<file path="config.mk">
export PLATFORM = asap7
export DESIGN_NAME = emib_port_arbiter
export DESIGN_NICKNAME = d
export VERILOG_FILES = /design/src/rtl/emib_port_arbiter_pkg.sv /design/src/rtl/emib_rr_pick.sv /design/src/rtl/emib_port_arbiter.sv
export SDC_FILE = /design/constraint.sdc
export NUM_CORES = 1
export LEC_CHECK = 0
export BUFFER_PORTS_ARGS = -buffer_cell BUFx2_ASAP7_75t_R
export CORE_MARGIN = 3
export CORE_UTILIZATION = 55
export CORNER = BC
export CTS_BUF_LIST = BUFx4_ASAP7_75t_R BUFx8_ASAP7_75t_R BUFx16f_ASAP7_75t_R
export DETAILED_ROUTE_END_ITERATION = 6
export PLACE_DENSITY = 0.86
export SYNTH_ARGS = -nofsm -noshare
export SYNTH_HDL_FRONTEND = slang
export SYNTH_HIERARCHICAL = 1
export SYNTH_MINIMUM_KEEP_SIZE = 0
export SYNTH_SLANG_ARGS = --single-unit
</file>
<file path="constraint.sdc">
# times in ps, capacitances in fF
create_clock -name i_clk -period 295 [get_ports i_clk]
set_input_delay 29.5 -clock i_clk [delete_from_list [all_inputs] [get_ports i_clk]]
set_output_delay 29.5 -clock i_clk [all_outputs]
set_load 1 [all_outputs]
</file>
<file path="src/rtl/emib_port_arbiter_pkg.sv">
// -----------------------------------------------------------------------------
// emib_port_arbiter_pkg
//   Shared definitions for the EMIB RAM port arbiter: FSM state codes,
//   requester indices, default region split / timeout values, and small
//   index helpers used by the arbiter top level.
// -----------------------------------------------------------------------------
package emib_port_arbiter_pkg;

    typedef enum logic [1:0] {
        ARB_IDLE  = 2'd0,
        ARB_GRANT = 2'd1,
        ARB_HOLD  = 2'd2,
        ARB_REL   = 2'd3
    } arb_state_e;

    localparam logic [1:0] REQ_MM  = 2'd0;   // MM object write
    localparam logic [1:0] REQ_OPC = 2'd1;   // OPC / FRT-link config write
    localparam logic [1:0] REQ_RD  = 2'd2;   // EMIB read engine

    localparam int FRT_BASE_DEF = 492;
    localparam int TIMEOUT_DEF  = 255;

    // Convert a one-hot grant vector into a requester index.
    function automatic logic [1:0] onehot_to_idx(input logic [2:0] oh);
        logic [1:0] idx;
        case (oh)
            3'b001:  idx = REQ_MM;
            3'b010:  idx = REQ_OPC;
            3'b100:  idx = REQ_RD;
            default: idx = REQ_MM;
        endcase
        return idx;
    endfunction

    // Round-robin successor of a requester index (2 wraps to 0).
    function automatic logic [1:0] next_ptr(input logic [1:0] idx);
        logic [1:0] nxt;
        case (idx)
            REQ_MM:  nxt = REQ_OPC;
            REQ_OPC: nxt = REQ_RD;
            default: nxt = REQ_MM;
        endcase
        return nxt;
    endfunction

endpackage

</file>
<file path="src/rtl/emib_rr_pick.sv">
// -----------------------------------------------------------------------------
// emib_rr_pick
//   Combinational 3-way round-robin picker. The requester at ptr_i has first
//   claim, then the search continues upward modulo 3.
//   req_i  [2:0] : eligible request vector
//   ptr_i  [1:0] : requester index with highest priority
//   gnt_o  [2:0] : one-hot winner, zero when no request
// -----------------------------------------------------------------------------
module emib_rr_pick
    import emib_port_arbiter_pkg::*;
(
    input  logic [2:0] req_i,
    input  logic [1:0] ptr_i,
    output logic [2:0] gnt_o
);

    // Rotated fixed-priority search starting at ptr_i.
    always_comb begin
        gnt_o = 3'b000;
        case (ptr_i)
            REQ_OPC: begin
                if (req_i[1])      gnt_o = 3'b010;
                else if (req_i[2]) gnt_o = 3'b100;
                else if (req_i[0]) gnt_o = 3'b001;
                else               gnt_o = 3'b000;
            end
            REQ_RD: begin
                if (req_i[2])      gnt_o = 3'b100;
                else if (req_i[0]) gnt_o = 3'b001;
                else if (req_i[1]) gnt_o = 3'b010;
                else               gnt_o = 3'b000;
            end
            default: begin
                if (req_i[0])      gnt_o = 3'b001;
                else if (req_i[1]) gnt_o = 3'b010;
                else if (req_i[2]) gnt_o = 3'b100;
                else               gnt_o = 3'b000;
            end
        endcase
    end

endmodule

</file>
<file path="src/rtl/emib_port_arbiter.sv">
// -----------------------------------------------------------------------------
// emib_port_arbiter
//   Shares the single EMIB RAM port among MM writes (0), OPC config writes (1)
//   and the read engine (2). Round-robin grant, ownership held until the owner
//   drops its request, forced revoke after TIMEOUT idle cycles, and a region
//   split at FRT_BASE (MM below, OPC at/above).
// Ports:
//   i_clk, i_rst            clock, synchronous active-high reset
//   i_req / o_gnt           level requests / registered one-hot grant
//   i_mm_*  i_opc_* i_rd_*  per-requester strobes, address, write data
//   o_ram_*                 registered RAM command (addr/wdata zero when idle)
//   i_ram_rdata             RAM read data, valid 1 cycle after o_ram_rd_en
//   o_rd_data / o_rd_valid  registered read return to requester 2
//   o_prot_err / o_timeout  1-cycle event pulses
// -----------------------------------------------------------------------------
module emib_port_arbiter
    import emib_port_arbiter_pkg::*;
#(
    parameter int DATA_W   = 8,
    parameter int ADDR_W   = 10,
    parameter int FRT_BASE = FRT_BASE_DEF,
    parameter int TIMEOUT  = TIMEOUT_DEF
) (
    input  logic              i_clk,
    input  logic              i_rst,
    input  logic [2:0]        i_req,
    output logic [2:0]        o_gnt,
    input  logic              i_mm_wr_en,
    input  logic [ADDR_W-1:0] i_mm_addr,
    input  logic [DATA_W-1:0] i_mm_wdata,
    input  logic              i_opc_wr_en,
    input  logic [ADDR_W-1:0] i_opc_addr,
    input  logic [DATA_W-1:0] i_opc_wdata,
    input  logic              i_rd_en,
    input  logic [ADDR_W-1:0] i_rd_addr,
    output logic [ADDR_W-1:0] o_ram_addr,
    output logic [DATA_W-1:0] o_ram_wdata,
    output logic              o_ram_wr_en,
    output logic              o_ram_rd_en,
    input  logic [DATA_W-1:0] i_ram_rdata,
    output logic [DATA_W-1:0] o_rd_data,
    output logic              o_rd_valid,
    output logic              o_prot_err,
    output logic              o_timeout
);

    localparam logic [ADDR_W-1:0] FRT_BASE_A = ADDR_W'(FRT_BASE);
    localparam logic [7:0]        TIMEOUT_C  = 8'(TIMEOUT);

    arb_state_e        state_q, state_d;
    logic [1:0]        ptr_q, ptr_d;
    logic [1:0]        owner_q, owner_d;
    logic [2:0]        gnt_q, gnt_d;
    logic [2:0]        blocked_q, blocked_d;
    logic [7:0]        cnt_q, cnt_d;
    logic [ADDR_W-1:0] addr_q, addr_d;
    logic [DATA_W-1:0] wdata_q, wdata_d;
    logic              wr_en_q, wr_en_d;
    logic              rd_en_q, rd_en_d;
    logic              rd_pend_q, rd_pend_d;
    logic [DATA_W-1:0] rd_data_q, rd_data_d;
    logic              rd_valid_q, rd_valid_d;
    logic              prot_err_q, prot_err_d;
    logic              timeout_q, timeout_d;

    logic [2:0]        eligible_s;
    logic [2:0]        pick_s;
    logic              owner_req_s;
    logic              owner_stb_s;
    logic [7:0]        cnt_inc_s;

    // A revoked requester stays ineligible until it has dropped its request.
    assign eligible_s = i_req & ~blocked_q;

    emib_rr_pick u_pick (
        .req_i (eligible_s),
        .ptr_i (ptr_q),
        .gnt_o (pick_s)
    );

    // Select the current owner's request level and strobe.
    always_comb begin
        owner_req_s = 1'b0;
        owner_stb_s = 1'b0;
        case (owner_q)
            REQ_MM: begin
                owner_req_s = i_req[0];
                owner_stb_s = i_mm_wr_en;
            end
            REQ_OPC: begin
                owner_req_s = i_req[1];
                owner_stb_s = i_opc_wr_en;
            end
            REQ_RD: begin
                owner_req_s = i_req[2];
                owner_stb_s = i_rd_en;
            end
            default: begin
                owner_req_s = 1'b0;
                owner_stb_s = 1'b0;
            end
        endcase
    end

    assign cnt_inc_s = (cnt_q == 8'hFF) ? cnt_q : (cnt_q + 8'd1);

    // Next-state, grant, forwarding and event-pulse logic.
    always_comb begin
        state_d    = state_q;
        ptr_d      = ptr_q;
        owner_d    = owner_q;
        gnt_d      = gnt_q;
        cnt_d      = cnt_q;
        blocked_d  = blocked_q & i_req;
        addr_d     = '0;
        wdata_d    = '0;
        wr_en_d    = 1'b0;
        rd_en_d    = 1'b0;
        prot_err_d = 1'b0;
        timeout_d  = 1'b0;
        // Read return pipeline runs independently of arbitration so an
        // in-flight read completes across REL.
        rd_pend_d  = rd_en_q;
        rd_valid_d = rd_pend_q;
        if (rd_pend_q) begin
            rd_data_d = i_ram_rdata;
        end else begin
            rd_data_d = '0;
        end

        case (state_q)
            ARB_IDLE: begin
                if (|eligible_s) begin
                    state_d = ARB_GRANT;
                    gnt_d   = pick_s;
                    owner_d = onehot_to_idx(pick_s);
                end else begin
                    state_d = ARB_IDLE;
                end
            end
            ARB_GRANT: begin
                state_d = ARB_HOLD;
                cnt_d   = 8'd0;
            end
            ARB_HOLD: begin
                if (!owner_req_s) begin
                    // Request drop wins over a simultaneous strobe.
                    state_d = ARB_REL;
                    gnt_d   = 3'b000;
                end else if (owner_stb_s) begin
                    cnt_d = 8'd0;
                    case (owner_q)
                        REQ_MM: begin
                            if (i_mm_addr < FRT_BASE_A) begin
                                wr_en_d = 1'b1;
                                addr_d  = i_mm_addr;
                                wdata_d = i_mm_wdata;
                            end else begin
                                prot_err_d = 1'b1;
                            end
                        end
                        REQ_OPC: begin
                            if (i_opc_addr >= FRT_BASE_A) begin
                                wr_en_d = 1'b1;
                                addr_d  = i_opc_addr;
                                wdata_d = i_opc_wdata;
                            end else begin
                                prot_err_d = 1'b1;
                            end
                        end
                        REQ_RD: begin
                            rd_en_d = 1'b1;
                            addr_d  = i_rd_addr;
                        end
                        default: begin
                            wr_en_d = 1'b0;
                        end
                    endcase
                end else if (cnt_inc_s == TIMEOUT_C) begin
                    // Counter reaches the limit on this idle cycle: revoke.
                    cnt_d              = cnt_inc_s;
                    state_d            = ARB_REL;
                    gnt_d              = 3'b000;
                    timeout_d          = 1'b1;
                    blocked_d[owner_q] = 1'b1;
                end else begin
                    cnt_d = cnt_inc_s;
                end
            end
            ARB_REL: begin
                ptr_d   = next_ptr(owner_q);
                state_d = ARB_IDLE;
            end
            default: begin
                state_d = ARB_IDLE;
                gnt_d   = 3'b000;
            end
        endcase
    end

    // State and output registers with synchronous reset.
    always_ff @(posedge i_clk) begin
        if (i_rst) begin
            state_q    <= ARB_IDLE;
            ptr_q      <= 2'd0;
            owner_q    <= 2'd0;
            gnt_q      <= 3'b000;
            blocked_q  <= 3'b000;
            cnt_q      <= 8'd0;
            addr_q     <= '0;
            wdata_q    <= '0;
            wr_en_q    <= 1'b0;
            rd_en_q    <= 1'b0;
            rd_pend_q  <= 1'b0;
            rd_data_q  <= '0;
            rd_valid_q <= 1'b0;
            prot_err_q <= 1'b0;
            timeout_q  <= 1'b0;
        end else begin
            state_q    <= state_d;
            ptr_q      <= ptr_d;
            owner_q    <= owner_d;
            gnt_q      <= gnt_d;
            blocked_q  <= blocked_d;
            cnt_q      <= cnt_d;
            addr_q     <= addr_d;
            wdata_q    <= wdata_d;
            wr_en_q    <= wr_en_d;
            rd_en_q    <= rd_en_d;
            rd_pend_q  <= rd_pend_d;
            rd_data_q  <= rd_data_d;
            rd_valid_q <= rd_valid_d;
            prot_err_q <= prot_err_d;
            timeout_q  <= timeout_d;
        end
    end

    assign o_gnt       = gnt_q;
    assign o_ram_addr  = addr_q;
    assign o_ram_wdata = wdata_q;
    assign o_ram_wr_en = wr_en_q;
    assign o_ram_rd_en = rd_en_q;
    assign o_rd_data   = rd_data_q;
    assign o_rd_valid  = rd_valid_q;
    assign o_prot_err  = prot_err_q;
    assign o_timeout   = timeout_q;

endmodule

</file>
======== Word level (Yosys, flattened, before mapping) ========
Cells that the tools add are included.
word-level totals
  latch bits .............................. 0
  ROM bits ................................ 0
  output and inout port bits .............. 34
  register bits after elaboration ......... 52
  memory bits (writable) .................. 0
  logic and storage cells ................. 104
  bits of input ports ..................... 62
  memories ................................ 0
cells by class
  $lt $le $gt $ge ......................... 4
  multiplexer cells ....................... 48
  reduce and logical (&&, ||, !) cells .... 13
  shift-type cells ........................ 0
  multiply operators ...................... 0
  divide/modulo/power cells ............... 0
  add/sub/neg operators ................... 1
  equality and inequality tests ........... 15
  bitwise logic cells ..................... 8
operators with widths
  kind                                                                                  count
  3-bit 2-to-1 mux                                                                      15
  8-bit 2-to-1 mux                                                                      5
  8-bit one-hot mux with 2 select lines                                                 2
  10-bit one-hot mux with 3 select lines                                                1
  10-bit 2-to-1 mux                                                                     2
  8-bit == test, second input constant                                                  2
  3-bit one-hot mux with 2 select lines                                                 2
  10-bit by 9-bit greater-or-equal comparator with 1-bit output, second input constant  1
  10-bit by 9-bit less-than comparator with 1-bit output, second input constant         1
  1-bit 2-to-1 mux                                                                      9
  8-bit by 1-bit adder with 8-bit output, second input constant                         1
  2-bit == test, second input constant                                                  4
  2-bit 2-to-1 mux                                                                      4
  2-bit one-hot mux with 2 select lines                                                 2
  2-bit one-hot mux with 4 select lines                                                 1
  4-bit OR reduction                                                                    2
  3-bit AND                                                                             2
  2-bit by 1-bit == test with 1-bit output, second input constant                       3
  3-bit inequality test, second input constant                                          2
  1-bit one-hot mux with 3 select lines                                                 2
  2-bit AND reduction                                                                   3
  2-bit logical NOT                                                                     2
  2-bit inequality test, second input constant                                          2
  1-bit NOT                                                                             4
  other kinds (13)                                                                      15

======== Logic depth before layout (Yosys ltp) ========
  word-level depth ........................ 9
  mapped depth ............................ 7
  mapped depth without buffers ............ 7

======== Cells and area by module ========
Netlist, hierarchy kept.
by module, submodules not included
  module             seq. area each (um2)  times used  cells each  area each (um2)
  emib_port_arbiter  15.163                1           290         36.523
  emib_rr_pick       0.000                 1           12          1.123

======== Worst setup path before layout ========
No wires, ideal clock.
  path kind ............................... register to register
  from .................................... register cnt_q[1]
  to ...................................... register blocked_q[0]
  stages on the path, launching flop included .. 7
  required time ........................... 281.1 ps
  path slack .............................. 96.4 ps
  buffers on the path ..................... 1
  setup time .............................. 13.9 ps
  arrival ................................. 184.8 ps
  cell sequence ........................... DFFHQNx1 BUFx6f OR4x2 OA22x2 OR4x2 OR3x2 OAI22x1
on the way
  word-level cells in the longest chain between the ends .. 7
ends and longest elaborated chain
  what                                                                     line                      RTL
  from (decl)                                                              emib_port_arbiter.sv:55   logic [7:0] cnt_q, cnt_d;
  from (signal assigned)                                                   emib_port_arbiter.sv:225  cnt_q <= cnt_d;
  8-bit by 1-bit adder with 8-bit output or 8-bit == test (tied branches)  emib_port_arbiter.sv:105  assign cnt_inc_s = (cnt_q == 8'hFF) ? cnt_q : (cnt_q + 8'd1);
  8-bit 2-to-1 mux (*)                                                     emib_port_arbiter.sv:105
  8-bit == test (*)                                                        emib_port_arbiter.sv:179  end else if (cnt_inc_s == TIMEOUT_C) begin
  3-bit 2-to-1 mux (*)                                                     emib_port_arbiter.sv:179
  3-bit 2-to-1 mux (*)                                                     emib_port_arbiter.sv:150  end else if (owner_stb_s) begin
  3-bit 2-to-1 mux (*)                                                     emib_port_arbiter.sv:146  if (!owner_req_s) begin
  3-bit 2-to-1 mux (*)                                                     emib_port_arbiter.sv:131  case (state_q)
  to (signal assigned)                                                     emib_port_arbiter.sv:224  blocked_q <= blocked_d;
  to (decl)                                                                emib_port_arbiter.sv:54   logic [2:0] blocked_q, blocked_d;
Every way passes the cells marked *; elsewhere a longest branch is shown, timed or not.
A chain may end at the register's enable or synchronous reset.

======== Worst setup path in the final report ========
  from .................................... register owner_q[1]
  to ...................................... register wr_en_q (netlist: o_ram_wr_en)
on the way
  word-level cells in the longest chain between the ends .. 4
ends and longest elaborated chain
  what                                   line                      RTL
  from (decl)                            emib_port_arbiter.sv:52   logic [1:0] owner_q, owner_d;
  from (signal assigned)                 emib_port_arbiter.sv:222  owner_q <= owner_d;
  2-bit == test (tied with other cells)  emib_port_arbiter.sv:85   case (owner_q)
  1-bit one-hot mux with 3 select lines  emib_port_arbiter.sv:85
  1-bit NOT (no line)                    n/a
  4-bit OR reduction (no line)           n/a
  to (signal assigned)                   emib_port_arbiter.sv:228  wr_en_q <= wr_en_d;
  to (decl)                              emib_port_arbiter.sv:58   logic wr_en_q, wr_en_d;
Several ways; a longest one is shown, not always the timed one.

==> results.cfg <==
[clock_tree]
cts.clk_slew.worst_paths_ps = 24
cts-root-to-sink-buffers = 2
tritoncts = done
numCtsBuffers = 5
cts_root_buffer = BUFx4
h-tree-depth = 2
postCtsSetupBuffers = 0
clock-sinks = 52
clkLatencyLatePin_ps = 45

[cells_and_area]
area_delta_synth_final_pct = 24.6
finish.utilization_pct = 73.0
fillers = 315
multiInputGateArea_sq_um = 18.6
antenna_cells = 0
drive_above_1_share_pct = 43.6
fin_nets = 460
register_area_sq_um = 15.2

[grt]
grt_pass1_vias = 2882
grt_first_pass_wirelength_mm = 1.51
grt_overflow = 0
grt_max_degree = 22
grt_util_all_layers_pct = 5.74

[die]
ios = 96
placementRows = 29
dieArea_sq_um = 204
dieWidth_microns = 14.3
die_h_microns = 14.3
core_sq_um = 64.3
initial_core_util_pct = 58.6

[placement]
dp_hpwl_microns = 800
gp_congestion = 0.540
portBuffers = 95

[sta]
setup_viol = 0
worst_pin_slew_ps = 89.2
setup_tns_ps = 0
min_period_ps = 222
slew_viol_final = 0
clock.fmax_ghz = 4.49
worst_clock_skew_ps = 3.35
rsz0062_at_grt = false
slew_headroom_pct = 72.1
period_share_pct = 75.4
hold_viol_final = 0

[route]
viasPerCell = 6.65
drc = 0
routed-wl-m3_microns = 397
vias = 3037
wl_per_cell_microns = 2.18
m4_wirelength_microns = 118
wl_m2_microns = 345
first_pass_iters = 4
routed_wl_microns = 997
drtIter0Drc = 66
antenna_left = 0

[pwr]
power.total_uw = 567
switchingPower_uw = 148
p_comb_share_pct = 16.0
peakVddDrop_mv = 4.10
power.leakage_nw = 28.6
intPower_uw = 419
seqPwrFrac_pct = 48.7
clock_power_share_pct = 35.3
power.share.switching_pct = 26.1
p_per_area_nw_per_um2 = 12100

[hold_path]
hold_path_class = input pin to flip-flop
min_path_cells = 3

[yosys]
seq_area_frac_synth_pct = 40.3
synth_ff_type = DFFHQNx1
ys_types = 37
synth.avg_cell_area_sq_um = 0.125
async_flop_share_pct = 0
syn-num-nets = 364
syn_area_sq_um = 37.6
synth_seq_cells = 52
yosysWarningCount = 33
synth_cells = 302

[worst_setup_path]
crit_fanout = 21
cp-start-kind = flip-flop
critPathKind = flip-flop to flip-flop
critPathRequiredTime_ps = 339
cp.arrival_ps = 267
crit_path_end_kind = flip-flop
reg2regPathDepth = 4

[run]
cap_viol_max_count = 0

[run_status]
status = finished, final reports clean
## cell families after synthesis
group / after synthesis / synth area share, %
and+or+nand+nor: 96 / 23.7
AOI/OAI and AO/OA: 80 / 25.2
buffers and inverters: 73 / 10.4
DFF: 52 / 40.3
xor gates and xnor gates: 1 / 0.426
## sequential cells by signal (all words and copies together) (netlist names)
name,cells
o_rd_valid,1
rd_pend_q,1
o_ram_addr,10
blocked_q,3
o_ram_rd_en,1
o_prot_err,1
o_rd_data,8
o_ram_wr_en,1
o_gnt,3
owner_q,2
o_ram_wdata,8
state_q,2
o_timeout,1
ptr_q,2
cnt_q,8
## through the flow
| step | instances | cell area [sq um] | hold WS [ps] | worst slack (ps) |
|---|---|---|---|---|
| after floorplan | 302 | 37.6 | 32.5 | 96.4 |
| after global placement | 440 | 45.0 | 34.8 | 75.5 |
| after detailed placement | 440 | 45.0 | 35.3 | 70.1 |
| after CTS | 456 | 46.8 | 0.100 | 74.0 |
| after global routing | 457 | 46.9 | 1.03 | 65.6 |
| final | 457 | 46.9 | 2.15 | 72.5 |
## repair_timing
action,4_1_cts,5_1_grt
endpoints found under the hold margin,8,1
resized for setup,0,0
hold buffers,8,1
## cell usage after synthesis, types with 5 or more instances
cell type	instances	area [sq um]
AOI21x1	5	0.583
BUFx2	12	0.875
DFFHQNx1	52	15.2
OR2x2	5	0.437
OA211x2	5	0.583
NAND2x1	8	0.700
INVx1	55	2.41
NOR2x1	10	0.875
OA21x2	6	0.612
AND4x1	7	0.714
OAI22x1	5	0.729
AND3x1	16	1.40
AO21x1	21	1.84
AND2x2	32	2.80
OR3x1	8	0.700
AO32x1	19	2.22
## layer usage
layer	share of wire (%)	GRT usage [%]	up-vias
M1	-	-	1227
M2	35	10.8	1525
M3	40	9.84	212
M4	12	3.12	73
M5	14	4.75	0
M6	0	0	0
M7	0	0	-
## power groups by stage
| stage | Clock [mW] | Sequential, mW | Combinational [mW] |
|---|---|---|---|
| after floorplan | 0 | 0.285 | 0.0655 |
| after global placement | 0 | 0.287 | 0.0867 |
| after detailed placement | 0 | 0.287 | 0.0877 |
| after CTS | 0.200 | 0.276 | 0.0904 |
| after global routing | 0.207 | 0.277 | 0.0950 |
| final | 0.200 | 0.276 | 0.0908 |
## layout make-up
| type | count | share of cell area, % |
|---|---|---|
| Inverter | 56 | 5.28 |
| Timing Repair Buffer | 106 | 16.5 |
| Clock inverter | 1 | 0.218 |
| Multi-Input combinational cell | 177 | 39.6 |
| Clock buffer | 7 | 2.45 |
| Sequential cell | 52 | 32.3 |
| Tap cell | 58 | 3.60 |
## critical path, cell delays in order (launching register included)
cell	delay, ps
DFFHQNx1	62
AND2x2	39
AO22x1	41
AND2x2	38
OA211x2	38
## placed cells by master (no fill, tap or decap), drive strengths merged, types with 7 or more instances in the layout
cell type	n
AND3	16
BUF	113
AND2	32
DFFHQN	52
AO32	19
INV	57
NOR2	10
OR3	9
NAND2	8
AND4	7
AO21	21
## final timing paths
path / start / slack, ps / to
worst max-delay path: owner_q[1]$_SDFFE_PP0P_ / 73 / o_ram_wr_en$_SDFF_PP0_
worst min-delay path: i_mm_wr_en / 2 / blocked_q[0]$_SDFF_PP0_
worst max register to register: owner_q[1]$_SDFFE_PP0P_ / 73 / o_ram_wr_en$_SDFF_PP0_
worst min register to register: o_ram_rd_en$_SDFF_PP0_ / 36 / rd_pend_q$_SDFF_PP0_
No activity file was read; power rests on OpenSTA's default activity.
